**src/rtl/leitor_tabuleiro.sv**
```systemverilog
// Board read-back streamer for ultimate tic-tac-toe.
// Walks the cell RAM (micro index inner, macro index outer) and optionally the
// macro-state RAM. Each word it reads goes out over a valid/ready handshake.
// It also counts the occupied cells seen during the last complete scan.
//
// state   | meaning
// --------+-----------------------------------------------------------
// OCIOSO  | idle, waiting for iniciar; addresses hold last value
// LE      | address presented to the RAMs
// ESPERA  | RAM data valid, captured into dado with its tags
// ENVIA   | valido high, waiting for pronto_rx
// PROXIMO | advance indices (micro inner, macro outer, then state phase)
// FIM     | one-cycle fim pulse, publish occupied-cell count
module leitor_tabuleiro #(
  parameter int N_MACRO       = 9,
  parameter int N_MICRO       = 9,
  parameter bit INCLUI_ESTADO = 1'b1
) (
  input  logic       clock,
  input  logic       reset,
  input  logic       iniciar,
  input  logic [1:0] q_micro,
  input  logic [1:0] q_macro,
  output logic [3:0] addr_macro,
  output logic [3:0] addr_micro,
  output logic [1:0] dado,
  output logic [3:0] dado_macro,
  output logic [3:0] dado_micro,
  output logic       dado_tipo,
  output logic       valido,
  input  logic       pronto_rx,
  output logic       ocupado,
  output logic       fim,
  output logic [6:0] n_ocupadas
);

  localparam logic [3:0] ULT_MACRO = 4'(N_MACRO - 1);
  localparam logic [3:0] ULT_MICRO = 4'(N_MICRO - 1);

  typedef enum logic [2:0] {
    OCIOSO  = 3'd0,
    LE      = 3'd1,
    ESPERA  = 3'd2,
    ENVIA   = 3'd3,
    PROXIMO = 3'd4,
    FIM     = 3'd5
  } estado_t;

  estado_t    r_estado;
  estado_t    w_proximo;
  logic [3:0] r_macro;
  logic [3:0] r_micro;
  logic       r_fase;        // 0 = cell phase, 1 = macro-state phase
  logic [6:0] r_acum;
  logic [1:0] r_dado;
  logic [3:0] r_dado_macro;
  logic [3:0] r_dado_micro;
  logic       r_dado_tipo;
  logic [6:0] r_n_ocupadas;
  logic       w_valido;
  logic       w_ocupado;
  logic       w_fim;
  logic       w_fim_varredura;

  // Last word of the scan: last state word, or last cell when states are excluded
  assign w_fim_varredura = r_fase ? (r_macro == ULT_MACRO)
                                  : ((r_micro == ULT_MICRO) && (r_macro == ULT_MACRO) && !INCLUI_ESTADO);

  // State register
  always_ff @(posedge clock) begin
    if (reset) r_estado <= OCIOSO;
    else       r_estado <= w_proximo;
  end

  // Next-state and handshake/status outputs
  always_comb begin
    w_proximo = r_estado;
    w_valido  = 1'b0;
    w_ocupado = 1'b1;
    w_fim     = 1'b0;
    case (r_estado)
      OCIOSO: begin
        w_ocupado = 1'b0;
        if (iniciar) w_proximo = LE;
      end
      LE:      w_proximo = ESPERA;
      ESPERA:  w_proximo = ENVIA;
      ENVIA: begin
        w_valido = 1'b1;
        if (pronto_rx) w_proximo = PROXIMO;
      end
      PROXIMO: w_proximo = w_fim_varredura ? FIM : LE;
      FIM: begin
        w_fim     = 1'b1;
        w_proximo = OCIOSO;
      end
      default: w_proximo = OCIOSO;
    endcase
  end

  // Scan indices, captured word, occupancy accumulator and published count
  always_ff @(posedge clock) begin
    if (reset) begin
      r_macro      <= '0;
      r_micro      <= '0;
      r_fase       <= 1'b0;
      r_acum       <= '0;
      r_dado       <= '0;
      r_dado_macro <= '0;
      r_dado_micro <= '0;
      r_dado_tipo  <= 1'b0;
      r_n_ocupadas <= '0;
    end else begin
      case (r_estado)
        OCIOSO: begin
          if (iniciar) begin
            r_macro <= '0;
            r_micro <= '0;
            r_fase  <= 1'b0;
            r_acum  <= '0;
          end
        end
        ESPERA: begin
          r_dado       <= r_fase ? q_macro : q_micro;
          r_dado_macro <= r_macro;
          r_dado_micro <= r_fase ? 4'd0 : r_micro;
          r_dado_tipo  <= r_fase;
          if (!r_fase && (q_micro != 2'b00)) r_acum <= r_acum + 7'd1;
        end
        PROXIMO: begin
          if (r_fase) begin
            if (r_macro != ULT_MACRO) r_macro <= r_macro + 4'd1;
          end else if (r_micro != ULT_MICRO) begin
            r_micro <= r_micro + 4'd1;
          end else begin
            r_micro <= '0;
            if (r_macro != ULT_MACRO) begin
              r_macro <= r_macro + 4'd1;
            end else if (INCLUI_ESTADO) begin
              r_fase  <= 1'b1;
              r_macro <= '0;
            end
          end
        end
        FIM: r_n_ocupadas <= r_acum;
        default: ;
      endcase
    end
  end

  assign addr_macro = r_macro;
  assign addr_micro = r_fase ? 4'd0 : r_micro;
  assign dado       = r_dado;
  assign dado_macro = r_dado_macro;
  assign dado_micro = r_dado_micro;
  assign dado_tipo  = r_dado_tipo;
  assign valido     = w_valido;
  assign ocupado    = w_ocupado;
  assign fim        = w_fim;
  assign n_ocupadas = r_n_ocupadas;

endmodule

```
**config.mk**
```make
export PLATFORM = asap7
export DESIGN_NAME = leitor_tabuleiro
export DESIGN_NICKNAME = d
export VERILOG_FILES = /design/src/rtl/leitor_tabuleiro.sv
export SDC_FILE = /design/constraint.sdc
export NUM_CORES = 1
export LEC_CHECK = 0
export BUFFER_PORTS_ARGS = -buffer_cell BUFx2_ASAP7_75t_R
export CAP_MARGIN = 25
export CORE_MARGIN = 3
export CORE_UTILIZATION = 56
export CORNER = BC
export CTS_CLUSTER_SIZE = 30
export DETAILED_ROUTE_END_ITERATION = 6
export PLACE_DENSITY = 0.9
export SYNTH_ARGS = -nofsm -noshare
export SYNTH_HDL_FRONTEND = slang
export SYNTH_SLANG_ARGS = --single-unit
```
**constraint.sdc**
```tcl
# times in ps, capacitances in fF
create_clock -name clock -period 210 [get_ports clock]
set_input_delay 21 -clock clock [delete_from_list [all_inputs] [get_ports clock]]
set_output_delay 21 -clock clock [all_outputs]
set_load 5 [all_outputs]
```
==> flow_summary.yaml, run 1 <==
power_and_ir_drop:
  comb_power_share_pct: 22.4
  seqPwrFrac_pct: 53.2
  switchingPower_mw: 0.1637
  clkPwrFrac_pct: 24.3
  p_per_area_nw_per_um2: 16740
  ir_worst_vdd_v: 0.003127
  internal-power_mw: 0.3835
  sw_frac_of_total_pct: 29.92
  p_total_mw: 0.5472
  leakagePower_nw: 21.65
placed_design:
  port_buffers: 36
  gp_congestion: 0.5124
  hpwl_um: 469.5
timing:
  min_period_ps: 201.5
  slew_viol_final: 0
  worstMarginPinSlew_ps: 115.1
  final.setup_skew_ps: 3.363
  finalSetupViolations: 0
  fmax_mhz: 4964
  rsz0062_at_grt: "no"
  final.setup.tns_ps: 0
  fin_crit_sh_pct: 95.93
  hold_viol: 0
  maxSlewHeadroom_pct: 64.04
route:
  vias: 2235
  first_pass_iters: 2
  drtAntennaViolNets: 0
  drc: 0
  drt_iter0_markers: 57
  routedWlPerCell_um: 1.832
  routed_wl_um: 599
  vias_per_cell: 6.835
finish:
  n_antenna_cell: 0
  final_layout_size_suffix_gt1_share_pct: 38.27
  final_nets: 284
  area_growth_pct: 16.17
  num-fill-cells: 257
  seqCellArea_um2: 10.82
  multiInputGateArea_um2: 14.42
hold_path:
  hold_path.class: "primary input to flop"
clock_network:
  cts_num_sinks: 37
  clk_path_buf_depth: 2
  cts-root-buf: "BUFx2"
  cts_max_level: 2
  numCtsBuffers: 5
  cts_tree: "done"
  clk_pin_slew_ps: 23
  clk_latency_ps: 38
  postCtsHoldBufs: 0
logic_synthesis:
  ys_warn_count: 1
  yosys-top-cells-count: "38 x INVx1, 37 x DFFHQNx1, 22 x OA211x2"
  synth_area_leader_cell: "DFFHQNx1"
  synth_flop_cell: "DFFHQNx1"
  ys_seq_area_share_pct: 38.34
  synth_nets: 243
  async_flop_share_pct: 0
  postSynthCellCount: 235
  yosys.cell_types.count: 29
  synth_top_area_share_pct: 38.34
  synth_most_common_cell: "INVx1"
  synth-seq-cells: 37
  syn-cell-area_um2: 28.14
  ys_top_cells_by_area: "DFFHQNx1 38%, OA211x2 9.1%, INVx1 5.9%"
  synth.avg_cell_area_um2: 0.1197
grt:
  grt_pass1_vias: 1998
  grt_pass1_wl_um: 924
  grt.total_usage_pct: 4.172
  grt_overflow_total: 0
  grt_max_degree: 28
die:
  core-area_um2: 47.39
  dieArea_um2: 171.3
  num_io_pins: 37
  num_rows: 25
  start_util_pct: 59.38
  die_w_um: 13.09
  fp.dieH_um: 13.09
status:
  outcome: "complete, no violations"
setup_path:
  required_ps: 189
  crit_arrival_ps: 180
  cp-end-kind: "output port"
  critPathLaunchType: "flop"
  path_max_fanout: 15
  critPathKind: "flop to output port"
run:
  cap_violations: 0
[kinds of logic after synthesis]
group                  Yosys count  synth area share (%)
AO/OA/AOI/OAI                   62                 24.35
AND/OR/NAND/NOR                 82                 26.89
flip-flops                      37                 38.34
buffers and inverters           54                 10.41
[cell type report]
cell class,instances,area share [%]
clock buffers,8,1.784
inverters,42,5.843
well taps,50,4.460
multi-input cells,144,44.11
flip-flops and latches,37,33.10
repair buffers,46,10.70
[metal layers]
metal | up-vias | global-route usage [%] | wire (um) | share of wire (%)
M2 | 1164 | 8.490 | 190 | 32
M7 | - | 0 | 0 | 0
M3 | 156 | 8.038 | 279 | 47
M5 | 2 | 1.415 | 32 | 5.3
M4 | 33 | 2.403 | 95 | 16
M1 | 880 | - | - | -
M6 | 0 | 0 | 0 | 0
[through the flow]
| stage | worst slack [ps] | hold slack, ps | util (%) | instance area (um^2) | std cells |
|---|---|---|---|---|---|
| final | 8.540 | 2.735 | 68.98 | 32.69 | 327 |
| after global routing | 0.8148 | 1.700 | 68.98 | 32.69 | 327 |
| after CTS | 2.499 | 2.608 | 68.58 | 32.50 | 325 |
| after detailed placement | 24.66 | 45.95 | 67.32 | 31.90 | 317 |
| after global placement | 29.02 | 45.99 | 67.32 | 31.90 | 317 |
| after floorplan | 19.94 | 28.28 | - | 28.14 | 235 |
[layout by cell type (no fill, tap or decap), drive strengths merged, types with 5 or more instances in the layout]
master  instances
AND2           13
AND3           11
AO21           15
AOI21          10
BUF            54
DFFHQN         37
INV            42
NAND2          20
NOR2            8
OA211          22
OR3            15
OR4             5
[sequential cells by signal, summed over array words and instances, names as in the netlist]
name        flops
r_micro         4
n_ocupadas      7
r_estado        3
dado_tipo       1
addr_macro      4
r_fase          1
dado_micro      4
dado            2
r_acum          7
dado_macro      4
[critical path, stage by stage, from the launching register on]
cell and delay (ps):
DFFHQNx2 57, INVx1 14, AND3x1 20, BUFx3 24, BUFx2 25
[worst paths after layout]
| kind | start | endpoint | slack [ps] | depth (start not counted) |
|---|---|---|---|---|
| worst max register to register | r_micro[1] | addr_macro[2] | 22 | 5 |
| worst min register to register | addr_macro[3] | addr_macro[3] | 47 | 2 |
| worst min-delay path | reset | addr_macro[0] | 3 | 2 |
| worst max-delay path | r_estado[0] | fim | 9 | 4 |
[power by group through the flow]
stage	Combinational, mW	Sequential, mW	Clock, mW
finish	0.123	0.291	0.133
global placement	0.121	0.302	0
floorplan	0.101	0.300	0
detailed placement	0.122	0.302	0
global route	0.128	0.292	0.143
CTS	0.123	0.291	0.135
[repair_timing]
item                                    in CTS  in global routing
gates resized for setup                      1                  1
cloned                                       0                  0
pin swaps                                    0                  0
setup buffers                                0                  2
endpoints found under the setup margin       1                  1
(Power assumes the default switching activity.)
==> inputs of run 2 (changes only) <==
--- a/config.mk
+++ b/config.mk
@@ -13,6 +13,7 @@
 export CTS_CLUSTER_SIZE = 30
 export DETAILED_ROUTE_END_ITERATION = 6
 export PLACE_DENSITY = 0.9
+export SETUP_SLACK_MARGIN = 50.0
 export SYNTH_ARGS = -nofsm -noshare
 export SYNTH_HDL_FRONTEND = slang
 export SYNTH_SLANG_ARGS = --single-unit
==> run 2 against run 1 <==
  * Sequential share of layout area decreased by 4.9 points
  * Sequential cell count unchanged
  * Sequential power about the same
  * Wire length increased by 44%
  * Setup slack improved by 16 ps
  * Power increased by 12%
  * Critical path depth increased by 2
  * Core utilization increased by 12 points
  * First-iteration DRC count increased by 93%
  * Non-clock buffer count increased by 37
  * Global-route usage increased by 0.91 points
==> flow_summary.yaml, run 2 (synthesized netlist as in run 1, its figures left out) <==
setup_path:
  r2r-start: "r_estado[2]"
  cp-end-kind: "flop"
  critPathLaunchType: "flop"
  required_ps: 236
  reg2reg_depth: 6
  ff2ff_setup_slack_ps: 24
  crit_arrival_ps: 211
  r2r_end: "r_acum[5]"
  crit_path_start: "r_estado[2]"
  path_max_fanout: 6
  critPathKind: "flop to flop"
hold_path:
  min_delay_worst_endpoint: "r_estado[2]"
  hold_depth: 2
  hp-start: "iniciar"
  hold_path.class: "primary input to flop"
route:
  top_layer: "M5"
  first_pass_iters: 4
  m3_length_um: 460
  wl_m4_um: 126
  drc: 0
  drtAntennaViolNets: 0
  wirelength_m2_um: 254
  drt_iter0_markers: 110
  vias_per_cell: 7.148
  vias: 2602
  routedWlPerCell_um: 2.376
  routed_wl_um: 865
clock_network:
  cts_num_sinks: 37
  cts_tree: "done"
  clk_pin_slew_ps: 24
  clk_path_buf_depth: 2
  postCtsHoldBufs: 0
  numCtsBuffers: 5
  clk_latency_ps: 38
  cts-root-buf: "BUFx2"
  cts_max_level: 2
die:
  core-area_um2: 47.39
  start_util_pct: 59.38
  num_io_pins: 37
  fp.dieH_um: 13.09
  die_w_um: 13.09
  num_rows: 25
  dieArea_um2: 171.3
timing:
  hold_viol: 0
  timing.hold.ws_ps: 6.698
  worstMarginPinSlew_ps: 55.03
  fmax_mhz: 5384
  final.setup.tns_ps: 0
  min_period_ps: 185.7
  maxSlewHeadroom_pct: 82.80
  final.setup_skew_ps: 2.872
  finalSetupViolations: 0
  slew_viol_final: 0
  fin_crit_sh_pct: 88.45
  rsz0062_at_grt: "yes"
power_and_ir_drop:
  ir_worst_vdd_v: 0.003972
  leakagePower_nw: 29.87
  p_per_area_nw_per_um2: 15930
finish:
  n_antenna_cell: 0
  final_nets: 321
  final_layout_size_suffix_gt1_share_pct: 51.27
  num-fill-cells: 174
  layout_common_cells: "37 x BUFx2, 35 x INVx1, 31 x DFFHQNx1, 30 x BUFx3, 23 x BUFx6f"
  area_growth_pct: 37.15
  final_common_cell: "BUFx2"
grt:
  grt_pass1_wl_um: 1106
  grt_max_degree: 19
  grt.total_usage_pct: 5.077
  grt_pass1_vias: 2179
  grt_overflow_total: 0
status:
  outcome: "complete, no violations"
placed_design:
  hpwl_um: 462.4
  port_buffers: 36
  gp_congestion: 0.5203
run:
  cap_violations: 0
run 2: worst max-delay path, stage by stage, from the launching register on:
cell      delay (ps)
DFFHQNx2          52
BUFx6f            19
NAND2x2           17
AO21x2            21
AOI21x1           17
OA211x2           33
AOI211x1          11
run 2: what timing repair did:
item	4_1_cts	5_1_grt
pin swaps	11	13
gates resized for setup	35	36
setup buffers	27	11
setup endpoints to repair	22	33
cloned	0	1
run 2: routing by layer:
metal | GRT usage (%) | up-vias
M1 | - | 954
M5 | 1.630 | 0
M6 | 0 | 0
M7 | 0 | -
M2 | 10.04 | 1367
M3 | 10.56 | 242
M4 | 2.309 | 39
run 2: layout make-up:
class                           instances  area (um^2)  share of cell area (%)
Multi-Input combinational cell        144        15.32                   39.71
Sequential cell                        37        10.88                   28.18
Timing Repair Buffer                   83        8.354                   21.65
Inverter                               42        1.997                   5.176
Tap cell                               50        1.458                   3.778
Clock buffer                            8       0.5832                   1.511
run 2: through the flow:
step	utilization, %	worst slack (ps)	instances	total power, mW	instance area (um^2)
after floorplan	-	25.65	235	0.4034	28.43
after global placement	67.85	33.17	317	0.4241	32.15
after detailed placement	67.85	30.26	317	0.4253	32.15
after CTS	76.28	27.58	352	0.5844	36.14
after global routing	81.45	22.16	364	0.6290	38.59
final	81.45	24.26	364	0.6147	38.59
run 2: where the power goes:
| group | switching [mW] | leakage, nW | internal, mW |
|---|---|---|---|
| sequential | 0.00647 | 6.33 | 0.283 |
| combinational | 0.0966 | 23.2 | 0.0937 |
| clock | 0.0847 | 0.348 | 0.0503 |
| total | 0.188 | 29.9 | 0.427 |
run 2: worst max-delay path by stage:
stage | to
after floorplan | addr_macro[1]
after global placement | addr_macro[1]
after detailed placement | addr_macro[1]
after CTS | addr_macro[2]
after global routing | ocupado
final | r_acum[5]
==> inputs of run 3 (changes only) <==
--- a/config.mk
+++ b/config.mk
@@ -7,12 +7,11 @@
 export LEC_CHECK = 0
 export BUFFER_PORTS_ARGS = -buffer_cell BUFx2_ASAP7_75t_R
 export CAP_MARGIN = 25
-export CORE_MARGIN = 3
-export CORE_UTILIZATION = 56
+export CORE_UTILIZATION = 51
 export CORNER = BC
 export CTS_CLUSTER_SIZE = 30
 export DETAILED_ROUTE_END_ITERATION = 6
-export PLACE_DENSITY = 0.9
+export PLACE_DENSITY = 0.87
 export SETUP_SLACK_MARGIN = 50.0
 export SYNTH_ARGS = -nofsm -noshare
 export SYNTH_HDL_FRONTEND = slang
==> constraint.sdc (replaced) <==
# times in ps, capacitances in fF
create_clock -name clock -period 160 [get_ports clock]
set_input_delay 16 -clock clock [delete_from_list [all_inputs] [get_ports clock]]
set_output_delay 16 -clock clock [all_outputs]
set_load 5 [all_outputs]
==> run 3 against run 2 <==
  * The flow now finishes with violations (negative setup slack)
  * First-iteration DRC count shrank 79%
  * Sequential cell count is the same
  * Clock-buffer cell count shrank 1
  * Critical path depth grew 1
  * Core utilization shrank 0.48 points
  * Global-route usage grew 5.0 points
  * Register-to-register slack lost 47 ps
  * Sequential power grew 31%
  * Fmax grew 1.6%
  * Clock power grew 53%
  * Power grew 40%
  * Hold slack lost 3.9 ps
==> flow_summary.yaml, run 3 (synthesized netlist as in run 1, its figures left out) <==
clock_network:
  clk_latency_ps: 39
  numCtsBuffers: 5
  clk_pin_slew_ps: 26
  cts_tree: "done"
  cts_max_level: 2
  clk_path_buf_depth: 2
  cts-root-buf: "BUFx2"
  cts_num_sinks: 37
status:
  outcome: "finished, violations left"
  failed_checks: "negative setup slack"
die:
  dieArea_um2: 88.89
  start_util_pct: 52.18
  num_io_pins: 37
  die_w_um: 9.428
  core-area_um2: 53.93
  num_rows: 27
  fp.dieH_um: 9.428
timing:
  finalSetupViolations: 39
  fmax_mhz: 5470
  rsz0062_at_grt: "yes"
  worst_slack_ps: -22.82
  slew_viol_final: 0
  hold_viol: 0
  fin_crit_sh_pct: 114.3
  maxSlewHeadroom_pct: 86.22
  final.setup_skew_ps: 4.272
  final.setup.tns_ps: -377.5
  min_period_ps: 182.8
  worstMarginPinSlew_ps: 44.08
run:
  cap_violations: 0
route:
  routed_wl_um: 789
  vias: 2692
  vias_per_cell: 6.566
  drtAntennaViolNets: 0
  drc: 0
  first_pass_iters: 4
  routedWlPerCell_um: 1.924
  drt_iter0_markers: 23
placed_design:
  port_buffers: 36
  preCtsSetupSlack_ps: -15.10
  gp_congestion: 0.5352
  hpwl_um: 437.1
  dp_cells: 356
grt:
  grt_pass1_vias: 2533
  grt_pass1_wl_um: 1134
  grt.total_usage_pct: 10.06
  grt_max_degree: 28
  grt_overflow_total: 0
finish:
  final_common_cell: "BUFx3"
  final_nets: 364
  finalNonFillerCells: 410
  seqCellArea_um2: 10.85
  final_layout_size_suffix_gt1_share_pct: 57.87
  area_growth_pct: 55.18
  layout_common_cells: "80 x BUFx3, 33 x DFFHQNx1, 32 x BUFx6f, 31 x INVx1, 22 x OA211x2"
  multiInputGateArea_um2: 15.54
  num-fill-cells: 209
  n_antenna_cell: 0
setup_path:
  critPathKind: "flop to flop"
  reg2reg_depth: 7
  cp-end-kind: "flop"
  crit_arrival_ps: 211
  path_max_fanout: 6
  r2r-start: "r_estado[2]"
  required_ps: 188
  ff2ff_setup_slack_ps: -23
  r2r_end: "r_acum[5]"
  critPathLaunchType: "flop"
power_and_ir_drop:
  p_total_mw: 0.8585
  ir_worst_vdd_v: 0.005141
  leakagePower_nw: 36.46
  p_per_area_nw_per_um2: 19660
hold_path:
  hold_depth: 3
  min_delay_worst_endpoint: "addr_macro[2]"
  hp-start: "reset"
  hold_path.class: "primary input to flop"
-- run 3: cell count changes in the layout (fill, tap and decap cells not counted), moves of 2 or more --
cell,delta
BUFx2,-22
DFFHQNx2,-2
BUFx3,+50
DFFHQNx1,+2
INVx3,+3
BUFx6f,+9
BUFx4f,+3
INVx1,-4
-- run 3: report_power, final --
part,switching [mW],internal (mW),total [mW]
registers,0.00779,0.371,0.379
logic,0.128,0.146,0.274
clock network,0.113,0.0922,0.206
total,0.249,0.609,0.858
-- run 3: repair_timing --
| item | CTS | global route |
|---|---|---|
| hold buffers | 1 | 1 |
| pin swaps | 16 | 20 |
| endpoints found under the setup margin | 66 | 66 |
| gates cloned | 2 | 0 |
| gates resized for setup | 85 | 15 |
| hold endpoints to repair | 4 | 1 |
| setup buffers | 28 | 15 |
-- run 3: layout make-up --
cell class                 instances  share of cell area (%)
inverter                          42                   4.808
multi-input combinational        145                   35.59
sequential                        37                   24.84
tap                               54                   3.606
clock buffer                       7                   1.536
timing repair buffer             125                   29.62
-- run 3: metrics by stage --
| stage | hold slack (ps) | cell area (um^2) | util [%] |
|---|---|---|---|
| 2_1_floorplan | 23.30 | 28.99 | - |
| 3_3_place_gp | 34.40 | 35.81 | 66.40 |
| 3_5_place_dp | 35.13 | 35.81 | 66.40 |
| 4_1_cts | 0.7438 | 41.52 | 76.99 |
| 5_1_grt | 2.030 | 43.67 | 80.97 |
| 6_report | 2.800 | 43.67 | 80.97 |
-- run 3: worst max-delay path by stage --
stage / end / depth (start not counted) / slack (ps) / from
floorplan: addr_macro[1] / 6 / -24 / r_micro[0]
global placement: r_acum[5] / 6 / -11 / r_estado[2]
detailed placement: r_acum[5] / 6 / -15 / r_estado[2]
CTS: r_acum[5] / 7 / -18 / r_estado[2]
global route: r_acum[5] / 7 / -27 / r_estado[2]
finish: r_acum[5] / 7 / -23 / r_estado[2]
-- run 3: worst max-delay path, cell delays in order, from the launching register on --
cell,delay [ps]
DFFHQNx2,50
BUFx6f,18
BUFx6f,13
NAND2x2,13
AO21x2,19
AOI21x1,14
OA211x2,34
AOI211x1,10
-- run 3: metal layers --
| metal | global-route usage, % | vias up | routed length, um |
|---|---|---|---|
| M1 | - | 1040 | - |
| M4 | 3.260 | 35 | 79 |
| M5 | 3.992 | 0 | 33 |
| M6 | 0 | 0 | 0 |
| M2 | 19.83 | 1438 | 260 |
| M7 | 0 | - | 0 |
| M3 | 21.50 | 179 | 415 |
